<file path="config.mk">
export PLATFORM = ihp-sg13g2
export DESIGN_NAME = cpp_double_to_bool_sched
export DESIGN_NICKNAME = d
export VERILOG_FILES = /design/src/rtl/cpp_double_to_bool_sched.sv
export SDC_FILE = /design/constraint.sdc
export NUM_CORES = 1
export LEC_CHECK = 0
export BUFFER_PORTS_ARGS = -buffer_cell sg13g2_buf_2
export CAP_MARGIN = 20
export CORE_AREA = 22 22 200 335
export DETAILED_ROUTE_END_ITERATION = 10
export DIE_AREA = 0 0 222 357
export PLACE_DENSITY = 0.67
export SYNTH_ARGS = -nofsm -noshare
export SYNTH_HDL_FRONTEND = slang
export SYNTH_SLANG_ARGS = --single-unit
</file>
<file path="constraint.sdc">
create_clock -name clk -period 2 [get_ports clk]
set_input_delay 0.2 -clock clk [delete_from_list [all_inputs] [get_ports clk]]
set_output_delay 0.2 -clock clk [all_outputs]
set_load 0.01 [all_outputs]
</file>
<file path="src/rtl/cpp_double_to_bool_sched.sv">
// cpp_double_to_bool_sched
// Shares a single double-to-bool hysteresis comparator among NCH channels.
// Each channel signals a new 64-bit IEEE-754 sample by toggling its
// update_in line. The sample is captured into a per-channel register and
// marked pending. A round-robin arbiter grants one pending channel per
// cycle to the shared comparator, which updates that channel's out bit and
// copies the captured toggle value to update_out.
//
// Handshake: there is no ready/backpressure. A producer may toggle
// update_in[i] on any cycle (clk-synchronous). If channel i already has an
// unconverted sample and it is not granted on that edge, the new sample
// replaces the old one (coalescing) and overrun[i] is set. Completion is
// signalled by update_out[i] taking the captured update_in[i] value.
//
// Optional build macro: DBL2BOOL_SCHED_STATS_EN adds ovr_cnt, a per-channel
// saturating 8-bit overwrite counter.
module cpp_double_to_bool_sched #(
  parameter int          NCH       = 4,
  parameter logic [63:0] THRESH_HI = 64'h3F847AE147AE147B,
  parameter logic [63:0] THRESH_LO = 64'h3F847AE147AE147B
) (
  input  logic              clk,
  input  logic              rst_n,
  input  logic [64*NCH-1:0] in,
  input  logic [NCH-1:0]    update_in,
  output logic [NCH-1:0]    out,
  output logic [NCH-1:0]    update_out,
  output logic [NCH-1:0]    overrun,
  input  logic              ovr_clr,
  output logic              busy
`ifdef DBL2BOOL_SCHED_STATS_EN
  ,
  output logic [8*NCH-1:0]  ovr_cnt
`endif
);

  localparam int RRW = (NCH > 1) ? $clog2(NCH) : 1;

  // Map a double bit pattern onto an unsigned key whose ordering matches the
  // numeric ordering of non-NaN doubles. Both zeros map to the same key.
  function automatic logic [63:0] dbl_key(input logic [63:0] v);
    logic [63:0] k;
    if (v[62:0] == 63'd0) begin
      k = 64'h8000_0000_0000_0000;
    end else if (!v[63]) begin
      k = {1'b1, v[62:0]};
    end else begin
      k = {1'b0, ~v[62:0]};
    end
    return k;
  endfunction

  function automatic logic dbl_is_nan(input logic [63:0] v);
    return (v[62:52] == 11'h7FF) && (v[51:0] != 52'd0);
  endfunction

  // State registers
  logic [NCH-1:0] upd_prev_q, upd_prev_d;
  logic [NCH-1:0] pending_q,  pending_d;
  logic [NCH-1:0] tag_q,      tag_d;
  logic [NCH-1:0] out_q,      out_d;
  logic [NCH-1:0] uo_q,       uo_d;
  logic [NCH-1:0] ovr_q,      ovr_d;
  logic [RRW-1:0] rr_q,       rr_d;
  logic [63:0]    sample_q [NCH];
  logic [63:0]    sample_d [NCH];

  // Combinational helpers
  logic [NCH-1:0] evt;
  logic [NCH-1:0] ovr_set;
  logic [NCH-1:0] grant_oh;
  logic           grant_vld;
  logic [RRW-1:0] grant_idx;
  logic [63:0]    conv_sample;
  logic           conv_rise;
  logic           conv_fall;

  assign evt = update_in ^ upd_prev_q;

  // Round-robin arbiter: first pending channel searching upward from rr+1.
  always_comb begin
    int idx;
    grant_vld = 1'b0;
    grant_idx = rr_q;
    grant_oh  = '0;
    idx       = 0;
    for (int k = 1; k <= NCH; k++) begin
      idx = int'(rr_q) + k;
      if (idx >= NCH) idx = idx - NCH;
      if (!grant_vld && pending_q[idx]) begin
        grant_vld     = 1'b1;
        grant_idx     = idx[RRW-1:0];
        grant_oh[idx] = 1'b1;
      end
    end
  end

  // The single shared comparator, fed by the granted channel's sample.
  always_comb begin
    conv_sample = sample_q[grant_idx];
    conv_rise   = !dbl_is_nan(conv_sample) &&
                  (dbl_key(conv_sample) > dbl_key(THRESH_HI));
    conv_fall   = !dbl_is_nan(conv_sample) &&
                  (dbl_key(conv_sample) <= dbl_key(THRESH_LO));
  end

  // Next-state: capture, conversion of the granted channel, overrun.
  always_comb begin
    upd_prev_d = update_in;
    pending_d  = pending_q;
    tag_d      = tag_q;
    out_d      = out_q;
    uo_d       = uo_q;
    ovr_set    = '0;
    rr_d       = grant_vld ? grant_idx : rr_q;
    for (int i = 0; i < NCH; i++) begin
      sample_d[i] = sample_q[i];
    end
    for (int i = 0; i < NCH; i++) begin
      if (grant_oh[i]) begin
        if (!out_q[i] && conv_rise) out_d[i] = 1'b1;
        if (out_q[i] && conv_fall)  out_d[i] = 1'b0;
        uo_d[i]      = tag_q[i];
        pending_d[i] = 1'b0;
      end
      if (evt[i]) begin
        sample_d[i]  = in[64*i +: 64];
        tag_d[i]     = update_in[i];
        pending_d[i] = 1'b1;
        if (pending_q[i] && !grant_oh[i]) ovr_set[i] = 1'b1;
      end
    end
    // A new overwrite on the same edge as a clear leaves the flag set.
    ovr_d = ovr_set | (ovr_q & {NCH{~ovr_clr}});
  end

  // Main state registers with asynchronous reset.
  always_ff @(posedge clk or negedge rst_n) begin
    if (!rst_n) begin
      upd_prev_q <= '0;
      pending_q  <= '0;
      tag_q      <= '0;
      out_q      <= '0;
      uo_q       <= '0;
      ovr_q      <= '0;
      rr_q       <= RRW'(NCH - 1);
      for (int i = 0; i < NCH; i++) begin
        sample_q[i] <= '0;
      end
    end else begin
      upd_prev_q <= upd_prev_d;
      pending_q  <= pending_d;
      tag_q      <= tag_d;
      out_q      <= out_d;
      uo_q       <= uo_d;
      ovr_q      <= ovr_d;
      rr_q       <= rr_d;
      for (int i = 0; i < NCH; i++) begin
        sample_q[i] <= sample_d[i];
      end
    end
  end

  assign out        = out_q;
  assign update_out = uo_q;
  assign overrun    = ovr_q;
  assign busy       = |pending_q;

`ifdef DBL2BOOL_SCHED_STATS_EN
  logic [7:0] cnt_q [NCH];
  logic [7:0] cnt_d [NCH];

  // Saturating overwrite counters; an increment on a clear edge yields 1.
  always_comb begin
    logic [7:0] base;
    base = 8'd0;
    for (int i = 0; i < NCH; i++) begin
      base = ovr_clr ? 8'd0 : cnt_q[i];
      if (ovr_set[i] && (base != 8'hFF)) begin
        cnt_d[i] = base + 8'd1;
      end else begin
        cnt_d[i] = base;
      end
    end
  end

  // Counter registers.
  always_ff @(posedge clk or negedge rst_n) begin
    if (!rst_n) begin
      for (int i = 0; i < NCH; i++) begin
        cnt_q[i] <= 8'd0;
      end
    end else begin
      for (int i = 0; i < NCH; i++) begin
        cnt_q[i] <= cnt_d[i];
      end
    end
  end

  // Flatten the counters onto the output bus.
  always_comb begin
    ovr_cnt = '0;
    for (int i = 0; i < NCH; i++) begin
      ovr_cnt[8*i +: 8] = cnt_q[i];
    end
  end
`endif

endmodule

</file>
Word-level counts from Yosys, hierarchy flattened
Index checks and enable logic that the tools add are counted.
{ "totals": {"wordCells": 170, "ff_bits": 282, "out_inout_bits": 13, "inputBits": 263} }
{ "op_classes": {"n_lt_le_gt_ge": 15, "n_addsub": 8, "n_reduce_logical": 49, "eq_ne": 1, "n_bitwise": 9, "n_mux": 65} }
{ "op_table": {"columns": ["operator", "count"], "rows": [
  ["$mux W64", 4],
  ["$bmux W64 S2", 1],
  ["$ge A32 B1 Y1 const B", 4],
  ["$lt A32 B4 Y1 const B", 4],
  ["$mux W32", 4],
  ["$gt A64 B64 Y1 const B", 1],
  ["$le A64 B64 Y1 const B", 1],
  ["$logic_not A63 Y1", 1],
  ["$not A63 Y63", 1],
  ["$reduce_bool A52 Y1", 1],
  ["$mux W1", 40],
  ["$logic_and A1 B1 Y1", 22],
  ["$mux W4", 4],
  ["$or A4 B4 Y4", 4],
  ["$reduce_bool A2 Y1", 8],
  ["$ge A3 B3 Y1 const B", 4],
  ["$logic_not A1 Y1", 12],
  ["$sub A3 B3 Y4 const B", 3],
  ["$eq A11 B11 Y1 const B", 1],
  ["$bmux W1 S2", 4],
  ["$demux W1 S2", 4],
  ["$mux W2", 4],
  ["$reduce_and A2 Y1", 4],
  ["$add A2 B2 Y3 const B", 2],
  ["other kinds (9)", 9]
]} }

Depth between registers and ports, before layout
Gate-level depths: netlist of the first run.
{ "depth": {"depth_word": 28, "ltp_mapped": 17} }

Worst setup path before layout of the first run
No wires, ideal clock.
{ "synth_timing": {"kind": "reg2reg", "start": "register rr_q[1]", "end": "register out_q[0], in the netlist out[0]", "t_required_ns": 1.873, "setup_ns": 0.127, "period_less_slack_ns": 2.080, "t_arrival_ns": 1.952, "slack_ns": -0.080, "path_stages_with_launch": 15, "path_cell_list": "dfrbpq_1 > buf_8 > nor2b_2 > or2_1 > a221oi_1 > buf_8 > buf_8 > mux4_1 > nor4_2 > nand3_1 > nor4_2 > nand2_1 > a221oi_1 > a22oi_1 > o21ai_1"} }
{ "synth_via": {"elab_chain_cells": 28, "elab_cells_between_ends": 89} }
{ "synth_lines": {"columns": ["item", "line", "text"], "rows": [
  ["start: declaration", "64", "logic [RRW-1:0] rr_q, rr_d;"],
  ["start signal: assignment", "146", "rr_q <= RRW'(NCH - 1);"],
  ["start signal: assignment", "157", "rr_q <= rr_d;"],
  ["branches (longest 28 deep; another with $sub A3 B3 Y4)", null, null],
  ["end signal: assignment", "154", "out_q <= out_d;"],
  ["end: declaration", "61", "logic [NCH-1:0] out_q, out_d;"]
]} }
Several ways; the timed one is not identified. The select of a mux whose other input is x is not followed.
A chain may end at the register's enable or synchronous reset.

Worst setup path after layout of the first run
{ "layout_timing": {"start": "register rr_q[1]", "end": "register out_q[3], in the netlist out[3]"} }
Same word-level chain as after synthesis.

==> results of run 1 <==
-- through the flow --
stage                     power (mW)  utilization [%]
after floorplan                15.84                -
after global placement         18.49            51.44
after detailed placement       18.63            51.44
after CTS                      24.24            55.89
after global routing           25.29            56.14
final                          24.35            56.14
-- flip-flops by register name, summed over array words and instances (netlist names) --
name and cells:
sample_q 256, out 4, overrun 4, pending_q 4, tag_q 4, upd_prev_q 4
update_out 4, rr_q 2
-- final cells by class --
type,count,share of cell area (%)
multi-input combinational,548,30.81
inverter,26,0.4580
timing repair buffer,544,16.67
sequential,282,44.72
clock buffer,50,7.339
-- what timing repair did --
action,in CTS,in global routing
pin swaps,16,8
setup endpoints to repair,4,4
gates resized for setup,9,5
cloned,0,0
setup buffers,15,11
-- logic make-up after synthesis --
kind of cell              count (synthesis)  synth area share, %
buffers and inverters                    86                4.711
and+or+nand+nor                         149                6.335
DFF                                     282                56.48
xor gates and xnor gates                  9               0.5341
muxes                                   317                28.90
AOI/OAI and AO/OA                        73                3.032
-- layout by cell type, fill, tap and decap left out, types with 6 or more instances in the layout --
cell type / netlist / routed
mux2_1: 251 / 251
nor3_1: 15 / 11
nand3_1: 16 / 16
nor2_1: 15 / 15
a22oi_1: 11 / 11
buf_8: 16 / 23
nand2b_1: 15 / 15
a21o_1: 6 / 6
nor4_2: 10 / 10
a221oi_1: 6 / 6
inv_1: 26 / 26
buf_4: 6 / 6
nand2_1: 26 / 26
nand4_1: 13 / 13
a21oi_1: 11 / 11
dfrbpq_1: 282 / 280
nor3_2: 2 / 6
mux4_1: 66 / 66
buf_2: 2 / 307
o21ai_1: 38 / 38
buf_1: 29 / 202
buf_16: 7 / 56
-- worst max-delay path by stage --
| stage | start | cells after the start | end |
|---|---|---|---|
| final | rr_q[1] | 17 | out[3] |
| after global routing | rr_q[1] | 16 | out[3] |
| after CTS | rr_q[1] | 14 | out[3] |
| after detailed placement | rr_q[1] | 13 | out[3] |
| after global placement | rr_q[1] | 13 | out[3] |
| after floorplan | pending_q[3] | 14 | out[1] |
-- metal layers --
metal   global-route usage [%]  up-vias  part of all wire, %  routed length [um]
Metal1                       -     4790                    -                   -
Metal2                   22.23     4347                   52               29020
Metal3                   15.50      142                   47               26070
Metal4                  0.2330        2                  1.5                 828
Metal5                       0        -               0.0018                   1
-- power breakdown --
part / internal [mW] / switching (mW)
logic: 5.82 / 4.11
registers: 8.71 / 0.365
clock network: 3.63 / 1.71
-- critical path, cell delays in order, from the launching register on --
cell and delay [ps]:
dfrbpq_2 210, buf_1 80, nand3_1 50, o21ai_1 70, nor3_2 170, buf_8 140
buf_16 80, buf_16 70, buf_1 80, mux4_1 240, nor4_2 130, buf_2 130
nand4_1 110, a22oi_1 150, nand4_1 190, buf_1 110, or4_1 200, o21ai_1 120
==> metrics, run 1 <==
Mapped Cells=916; Sink Count=282; Post-CTS Hold Buffers=0; Post-Synthesis Cell Area=24460 um2; multi-input logic area=9522 um2; Post-Place Cells=1375; Max Clk Rate=402.2 MHz; Crit Path Max Fanout=8; status=complete, but fails checks; max_slew headroom=85.70%; VDD IR-drop max=21.83 mV; Critical Path RT=2120 ps; Final Routed Wirelength=55930 um; crit path capture type=register; CTS Buf Count=45; DP HPWL=45530 um; Fin Setup TNS=-1853 ps; GRT Overall Usage=9.324%; leakage=1770 nW; path type of the worst min-delay path=input port to register; Die ar.=79250 um2; Layout Area Growth over Synthesis=26.35%; Area contributors post-synth=dfrbpq_1, mux2_1, mux4_1, buf_8, o21ai_1; first-pass GRT wire length=80940 um; clock root cell=buf_16; First DRT Iteration DRCs=427; Cell Count, Final, Fillers Out=1450; ANT cells=0; most instantiated cells after synthesis=dfrbpq_1, mux2_1, mux4_1; dominant cell by count in the synthesized netlist=dfrbpq_1; Via Count=9281; htree depth=3; Rows=82; register area share after synthesis=56.48%; initial antenna violation count=0; Final Hold Slack=47.99 ps; worst setup margin=-486.3 ps; worst r2r src=rr_q[1]; TAP cells=0; DR WL/cell=38.57 um; Initial Util=44.43%; Clk pin slew, worst setup/hold paths=20 ps; reg-to-reg slack, setup=-490 ps; r2r endpoint=out[3]; largest net degree at the start of global routing=9; RSZ-0062 raised after global routing=true; Setup WS pre-CTS=-559.0 ps; Max Cap Violations=0; Finished Cell Area=30900 um2; synth unique cells=38; setup violators final=4; Pwr Density=788.0 nW/um2; Warnings, synthesis=1; Avg Cell Area, Syn=26.70 um2; pins over their fanout limit=0; worst path arrival time=2610 ps; hold path startpoint=update_in[2]; vias in the first global route=10.42k; die width=222 um; Slew @ Worst Pin=358.6 ps; Final Net Count=1710; core region area=55050 um2; Hold Path Depth=1; TritonRoute pass-1 iters=4; Post-DRT Antenna Nets=0; register bit total from synthesis=282; Synth top area share=56.48%; Slew Limit Fails=0; CP startpoint kind=register; Reg2Reg Depth=17; FILL cells=2773; Placer Congestion=0.5892; Top FF cell, synth=dfrbpq_1; Register Area=13820 um2; worst skew pair latency=270 ps; Final Cycle Share=124.3%; Synth area leader=dfrbpq_1; WS Path Type=register to register; Final Hold Viols=0; IO Pins=276; DRC errors left=0; CTS tree=done; share of cells above drive strength 1=28.97%; I/O Buffers=275; Hold Crit Endpoint=upd_prev_q[2]; Congestion Overflow GR=0; Max Root-Sink Buffers=3; vias per cell=6.401; Final min period=2486 ps; Net Count, Synth=1179; failing checks=negative setup slack; Worst Skew=10.34 ps; DIE HEIGHT=357 um; Post-DP Area=28320 um2
No activity file was read; power rests on OpenSTA's default activity.
==> run 2, diff against run 1 <==
--- a/config.mk
+++ b/config.mk
@@ -7,10 +7,11 @@
 export LEC_CHECK = 0
 export BUFFER_PORTS_ARGS = -buffer_cell sg13g2_buf_2
 export CAP_MARGIN = 20
-export CORE_AREA = 22 22 200 335
+export CORE_AREA = 22 22 257 260
 export DETAILED_ROUTE_END_ITERATION = 10
-export DIE_AREA = 0 0 222 357
+export DIE_AREA = 0 0 279 282
 export PLACE_DENSITY = 0.67
+export RECOVER_POWER = 50
 export SYNTH_ARGS = -nofsm -noshare
 export SYNTH_HDL_FRONTEND = slang
 export SYNTH_SLANG_ARGS = --single-unit
==> run 2 against run 1 <==
The run still ends with negative setup slack unresolved. Clock-buffer cell count unchanged. Die area down 0.73%. Critical path depth down 1. Flip-flop and latch count unchanged. Register-to-register slack better by 98 ps. Critical endpoint unchanged.
==> metrics, run 2 (synthesized netlist as in run 1, its figures left out) <==
Max Root-Sink Buffers=3 (unchanged); clock root cell=buf_8 (was buf_16); TAP cells=0 (unchanged); max_slew headroom=85.26% (was 85.70%); Final Hold Viols=0 (unchanged); die width=279 um (was 222 um); CP startpoint kind=register (unchanged); setup violators final=4 (unchanged); TritonRoute pass-1 iters=4 (unchanged); Rows=62 (was 82); Sink Count=282 (unchanged); Final Net Count=1707 (was 1710); vias per cell=6.373 (was 6.401); leakage=1779 nW (was 1770 nW); DRC errors left=0 (unchanged); I/O Buffers=275 (unchanged); Fin Setup TNS=-1449 ps (was -1853 ps); Cell Count, Final, Fillers Out=1447 (was 1450); First DRT Iteration DRCs=523 (was 427); worst setup margin=-388.8 ps (was -486.3 ps); Die ar.=78680 um2 (was 79250 um2); worst path arrival time=2570 ps (was 2610 ps); IO Pins=276 (unchanged); Layout Area Growth over Synthesis=25.96% (was 26.35%); Congestion Overflow GR=0 (unchanged); Reg2Reg Depth=16 (was 17); worst skew pair latency=310 ps (was 270 ps); total power draw=24.10 mW (was 24.35 mW); Post-Place Cells=1374 (was 1375); Final Cycle Share=119.4% (was 124.3%); ANT cells=0 (unchanged); GRT Overall Usage=9.312% (was 9.324%); Largest register FFs=256 (unchanged); Initial Util=44.46% (was 44.43%); VDD IR-drop max=12.88 mV (was 21.83 mV); WS Path Type=register to register (unchanged); grt Metal2 use=21.78% (was 22.23%); DR WL/cell=39.29 um (was 38.57 um); final core occ=56.00% (was 56.14%); Crit Path Max Fanout=8 (unchanged); Metal3 usage=15.82% (was 15.50%); Clk pin slew, worst setup/hold paths=30 ps (was 20 ps); vias in the first global route=10.36k (was 10.42k); RSZ-0062 raised after global routing=true (unchanged); Setup WS pre-CTS=-679.0 ps (was -559.0 ps); Metal3 WL=26810 um (was 26070 um); commonest non-fill, non-tap cell in the layout=buf_2 (unchanged); crit path capture type=register (unchanged); Hold Path Depth=2 (was 1); Max Cap Violations=0 (unchanged); largest net degree at the start of global routing=9 (unchanged); Slew @ Worst Pin=369.6 ps (was 358.6 ps); pins over their fanout limit=0 (unchanged); htree depth=3 (unchanged); Slew Limit Fails=0 (unchanged); Worst Skew=9.246 ps (was 10.34 ps); routed wl Metal4=966 um (was 828 um); commonest cells after routing, fill and taps aside=buf_2, dfrbpq_1, mux2_1, buf_1, mux4_1 (unchanged); first-pass GRT wire length=82610 um (was 80940 um); Max Clk Rate=418.6 MHz (was 402.2 MHz); Critical Path RT=2180 ps (was 2120 ps); Metal4 Use GR=0.2110% (was 0.2330%); Pwr Density=782.2 nW/um2 (was 788.0 nW/um2); Via Count=9222 (was 9281); Largest Register=sample_q (unchanged); share of cells above drive strength 1=27.92% (was 28.97%); GRT Max-Usage Layer=Metal2 (unchanged); Routed Metal2 length=29060 um (was 29020 um); initial antenna violation count=0 (unchanged); CTS tree=done (unchanged); Final min period=2389 ps (was 2486 ps); CTS Buf Count=45 (unchanged); Post-DRT Antenna Nets=0 (unchanged); Final Routed Wirelength=56850 um (was 55930 um); core region area=55010 um2 (was 55050 um2); status=complete, but fails checks (unchanged); path type of the worst min-delay path=input port to register (unchanged); DP HPWL=46470 um (was 45530 um); failing checks=negative setup slack (unchanged); DIE HEIGHT=282 um (was 357 um); Placer Congestion=0.5669 (was 0.5892)
[run 2: cell types whose count changed in the layout (fill, tap and decap cells not counted), moves of 4 or more]
cell	delta
buf_2	-20
buf_1	+11
buf_8	+6
buf_16	-5
dlygate4sd3_1	+4
[run 2: metrics by stage]
stage	area (um2)	hold slack (ps)
floorplan	24470	232.2
global placement	28300	274.9
detailed placement	28320	282.8
CTS	30830	36.84
global route	30810	33.55
finish	30810	64.41
[run 2: metal layers]
layer	vias to the layer above	share of wire, %
Metal1	4786	-
Metal2	4297	51
Metal3	137	47
Metal4	2	1.7
Metal5	-	0.023
[run 2: final timing paths]
check / start / end / slack (ps)
setup reg to reg: rr_q[1] / out[3] / -390
hold reg to reg: update_out[2] / update_out[2] / 290
max in group asynchronous: rst_n / sample_q[59] / 730
hold / removal: ovr_clr / overrun[2] / 60
min in group asynchronous: rst_n / sample_q[204] / 520
setup / recovery: rr_q[1] / out[3] / -390
[run 2: timing repair]
action	in CTS	in global routing
setup endpoints to repair	4	4
pin swaps	32	10
setup buffers	18	2
gates resized for setup	24	3
hold buffers	4	0
hold endpoints to repair	4	0
[run 2: power breakdown]
group / total, mW / internal [mW] / switching (mW)
clock network: 4.97 / 3.30 / 1.67
registers: 9.10 / 8.71 / 0.394
logic: 10.0 / 5.96 / 4.06
[run 2: cell type report]
class | count | area [um2]
Multi-Input combinational cell | 548 | 9531
Fill cell | 2749 | 24200
Inverter | 26 | 141.5
Clock buffer | 50 | 2072
Timing Repair Buffer | 541 | 5242
Sequential cell | 282 | 13820
[run 2: worst max-delay path, stage by stage (launching register included)]
cell and delay, ps:
dfrbpq_2 200, buf_8 80, nor2b_2 30, or2_1 110
a221oi_1 180, buf_2 150, buf_2 90, buf_8 90
mux4_1 180, nor3_2 170, buf_2 120, nand3_1 110
nor4_2 170, buf_2 140, a21oi_2 110, or4_1 240
o21ai_1 90
==> run 3, diff against run 2 <==
--- a/config.mk
+++ b/config.mk
@@ -8,6 +8,7 @@
 export BUFFER_PORTS_ARGS = -buffer_cell sg13g2_buf_2
 export CAP_MARGIN = 20
 export CORE_AREA = 22 22 257 260
+export CTS_BUF_LIST = sg13g2_buf_8
 export DETAILED_ROUTE_END_ITERATION = 10
 export DIE_AREA = 0 0 279 282
 export PLACE_DENSITY = 0.67
==> run 3 against run 2 <==
The flow still finishes with violations (negative setup slack). Clock power is 35% lower. Register-to-register slack better by 20 ps. Wire length is 0.65% lower. Power is 7.3% lower. Sequential share of layout area is 1.4 points higher. Die area stayed put. Clock skew is 1.7 ps lower. Utilization is 1.7 points lower. Clock-buffer cell count is 1 lower. Hold slack worse by 4.7 ps. First-iteration DRC count is 10% lower. Design area is 3.0% lower. Largest power group unchanged.
==> metrics, run 3 (synthesized netlist as in run 1, its figures left out) <==
Slew Limit Fails=0 (unchanged); Final Cycle Share=118.4% (was 119.4%); Placer Congestion=0.5669 (unchanged); Largest register FFs=256 (unchanged); Logic pwr share=44.8% (was 41.6%); core region area=55010 um2 (unchanged); TritonRoute pass-1 iters=4 (unchanged); failing checks=negative setup slack (unchanged); Final Routed Wirelength=56480 um (was 56850 um); Post-DRT Antenna Nets=0 (unchanged); Final min period=2369 ps (was 2389 ps); commonest cells after routing, fill and taps aside=buf_2, dfrbpq_1, mux2_1, buf_1, buf_8 (was buf_2, dfrbpq_1, mux2_1, buf_1, mux4_1); crit path capture type=register (unchanged); DRC errors left=0 (unchanged); clock share of power=14.6% (was 20.6%); Max Cap Violations=0 (unchanged); Post-DP Area=28320 um2 (unchanged); sw frac=26.36% (was 25.42%); crit-path leading delay family=buffers and inverters (was simple AND/OR/NAND/NOR gates); largest net degree at the start of global routing=9 (unchanged); die width=279 um (unchanged); Final Net Count=1706 (was 1707); CP startpoint kind=register (unchanged); I/O Buffers=275 (unchanged); max_slew headroom=84.64% (was 85.26%); First DRT Iteration DRCs=469 (was 523); Initial Util=44.46% (unchanged); Via Count=9214 (was 9222); worst skew pair latency=290 ps (was 310 ps); initial antenna violation count=0 (unchanged); vias in the first global route=10.32k (was 10.36k); slowest CP cell=nor4_2 (was or4_1); VDD IR-drop max=11.60 mV (was 12.88 mV); first-pass GRT wire length=82200 um (was 82610 um); Congestion Overflow GR=0 (unchanged); DP HPWL=46470 um (unchanged); CP bufs+invs=7 (was 6); CTS tree=done (unchanged); WS Path Type=register to register (unchanged); worst setup margin=-368.9 ps (was -388.8 ps); Final Hold Viols=0 (unchanged); pins over their fanout limit=0 (unchanged); Clk pin slew, worst setup/hold paths=30 ps (about the same); Routed Metal2 length=28770 um (was 29060 um); Largest Register=sample_q (unchanged); P_sw=5.891 mW (was 6.124 mW); GRT Overall Usage=9.260% (was 9.312%); Sink Count=282 (unchanged); routed wl Metal4=907 um (was 966 um); worst-path cell chain=buf_8 -> nor2b_2 -> or2_1 -> a221oi_1 -> buf_2 -> buf_8 -> buf_16 -> buf_16 -> mux4_1 -> nor4_2 -> nand4_1 -> nor4_2 -> buf_1 -> a21o_1 -> a221oi_1 -> buf_2 -> a22oi_1 -> o21ai_1 (was buf_8 -> nor2b_2 -> or2_1 -> a221oi_1 -> buf_2 -> buf_2 -> buf_8 -> mux4_1 -> nor3_2 -> buf_2 -> nand3_1 -> nor4_2 -> buf_2 -> a21oi_2 -> or4_1 -> o21ai_1); DR WL/cell=39.03 um (was 39.29 um); share of total power in sequential cells=40.7% (was 37.8%); Critical Path RT=2170 ps (was 2180 ps); Crit Path Max Fanout=8 (unchanged); worst r2r src=rr_q[1] (unchanged); Max Root-Sink Buffers=3 (unchanged); leakage=1806 nW (was 1779 nW); ANT cells=0 (unchanged); total power draw=22.35 mW (was 24.10 mW); vias per cell=6.368 (was 6.373); status=complete, but fails checks (unchanged); TAP cells=0 (unchanged); clock root cell=buf_8 (unchanged); Rows=62 (unchanged); Layout Area Growth over Synthesis=22.14% (was 25.96%); Metal3 WL=26800 um (was 26810 um); Pwr Density=748.1 nW/um2 (was 782.2 nW/um2); share of cells above drive strength 1=28.06% (was 27.92%); IO Pins=276 (unchanged); Crit path largest cell delay=210 ps (was 240 ps); hold path startpoint=update_in[1] (was ovr_clr); Max Clk Rate=422.1 MHz (was 418.6 MHz); DIE HEIGHT=282 um (unchanged); RSZ-0062 raised after global routing=true (unchanged); Setup crit start=rr_q[1] (unchanged); Int Power=16.46 mW (was 17.97 mW); Slew @ Worst Pin=385.0 ps (was 369.6 ps); path type of the worst min-delay path=input port to register (unchanged); Finished Cell Area=29870 um2 (was 30810 um2); CTS Buf Count=45 (unchanged); worst path arrival time=2530 ps (was 2570 ps); setup violators final=4 (unchanged); Worst Skew=7.520 ps (was 9.246 ps); commonest non-fill, non-tap cell in the layout=buf_2 (unchanged); htree depth=3 (unchanged); Die ar.=78680 um2 (unchanged)
## run 3: cell count changes in the layout (fill, tap and decap cells not counted), sizes merged
| cell | change |
|---|---|
| dlygate4sd3 | -2 |
| inv | +2 |
## run 3: path summary, 6_finish.rpt
path / to / slack [ps] / depth (start not counted)
hold reg to reg: update_out[2] / 290 / 2
setup / recovery: out[3] / -370 / 18
hold / removal: upd_prev_q[1] / 60 / 1
min in group asynchronous: sample_q[204] / 560 / 2
setup reg to reg: out[3] / -370 / 18
max in group asynchronous: sample_q[247] / 710 / 5
## run 3: cell type report
type                       instances  area, um2
fill                            2835      25140
sequential                       282      13820
multi-input combinational        548       9531
timing repair buffer             540       5206
clock buffer                      49       1156
inverter                          26      141.5
clock inverter                     2      18.14
## run 3: what timing repair did
item                                    4_1_cts  5_1_grt
endpoints found under the setup margin        4        4
resized for setup                            25        2
pin swaps                                    32        9
hold buffers                                  1        1
setup buffers                                18        3
hold endpoints to repair                      1        1
## run 3: power by group through the flow
stage | sequential (mW) | clock [mW] | combinational, mW
6_report | 9.09 | 3.25 | 10.0
5_1_grt | 9.16 | 3.47 | 10.7
4_1_cts | 9.09 | 3.27 | 10.0
3_5_place_dp | 9.16 | 0 | 9.38
3_3_place_gp | 9.16 | 0 | 9.19
2_1_floorplan | 9.00 | 0 | 6.84
## run 3: worst register-to-register path, stage delays in order, from the launching register on
cell,delay (ps)
dfrbpq_2,200
buf_8,80
nor2b_2,30
or2_1,110
a221oi_1,170
buf_2,140
buf_8,90
buf_16,70
buf_16,70
mux4_1,180
nor4_2,150
nand4_1,160
nor4_2,210
buf_1,110
a21o_1,100
a221oi_1,70
buf_2,120
a22oi_1,110
o21ai_1,60
## run 3: stage by stage
step	hold slack [ps]	worst slack, ps	setup TNS, ps	utilization [%]	cells
2_1_floorplan	232.2	-64.91	-257.9	-	916
3_3_place_gp	274.9	-403.1	-1581	51.45	1372
3_5_place_dp	282.8	-679.0	-2655	51.48	1374
4_1_cts	5.746	-326.0	-1240	54.33	1443
5_1_grt	38.06	-510.3	-2018	54.30	1447
6_report	59.69	-368.9	-1422	54.30	1447
## run 3: layer usage
| layer | up-vias | global-route usage (%) | share of wire, % |
|---|---|---|---|
| Metal1 | 4779 | - | - |
| Metal5 | - | 0 | 0 |
| Metal4 | 0 | 0.1515 | 1.6 |
| Metal2 | 4315 | 21.58 | 51 |
| Metal3 | 120 | 15.83 | 47 |
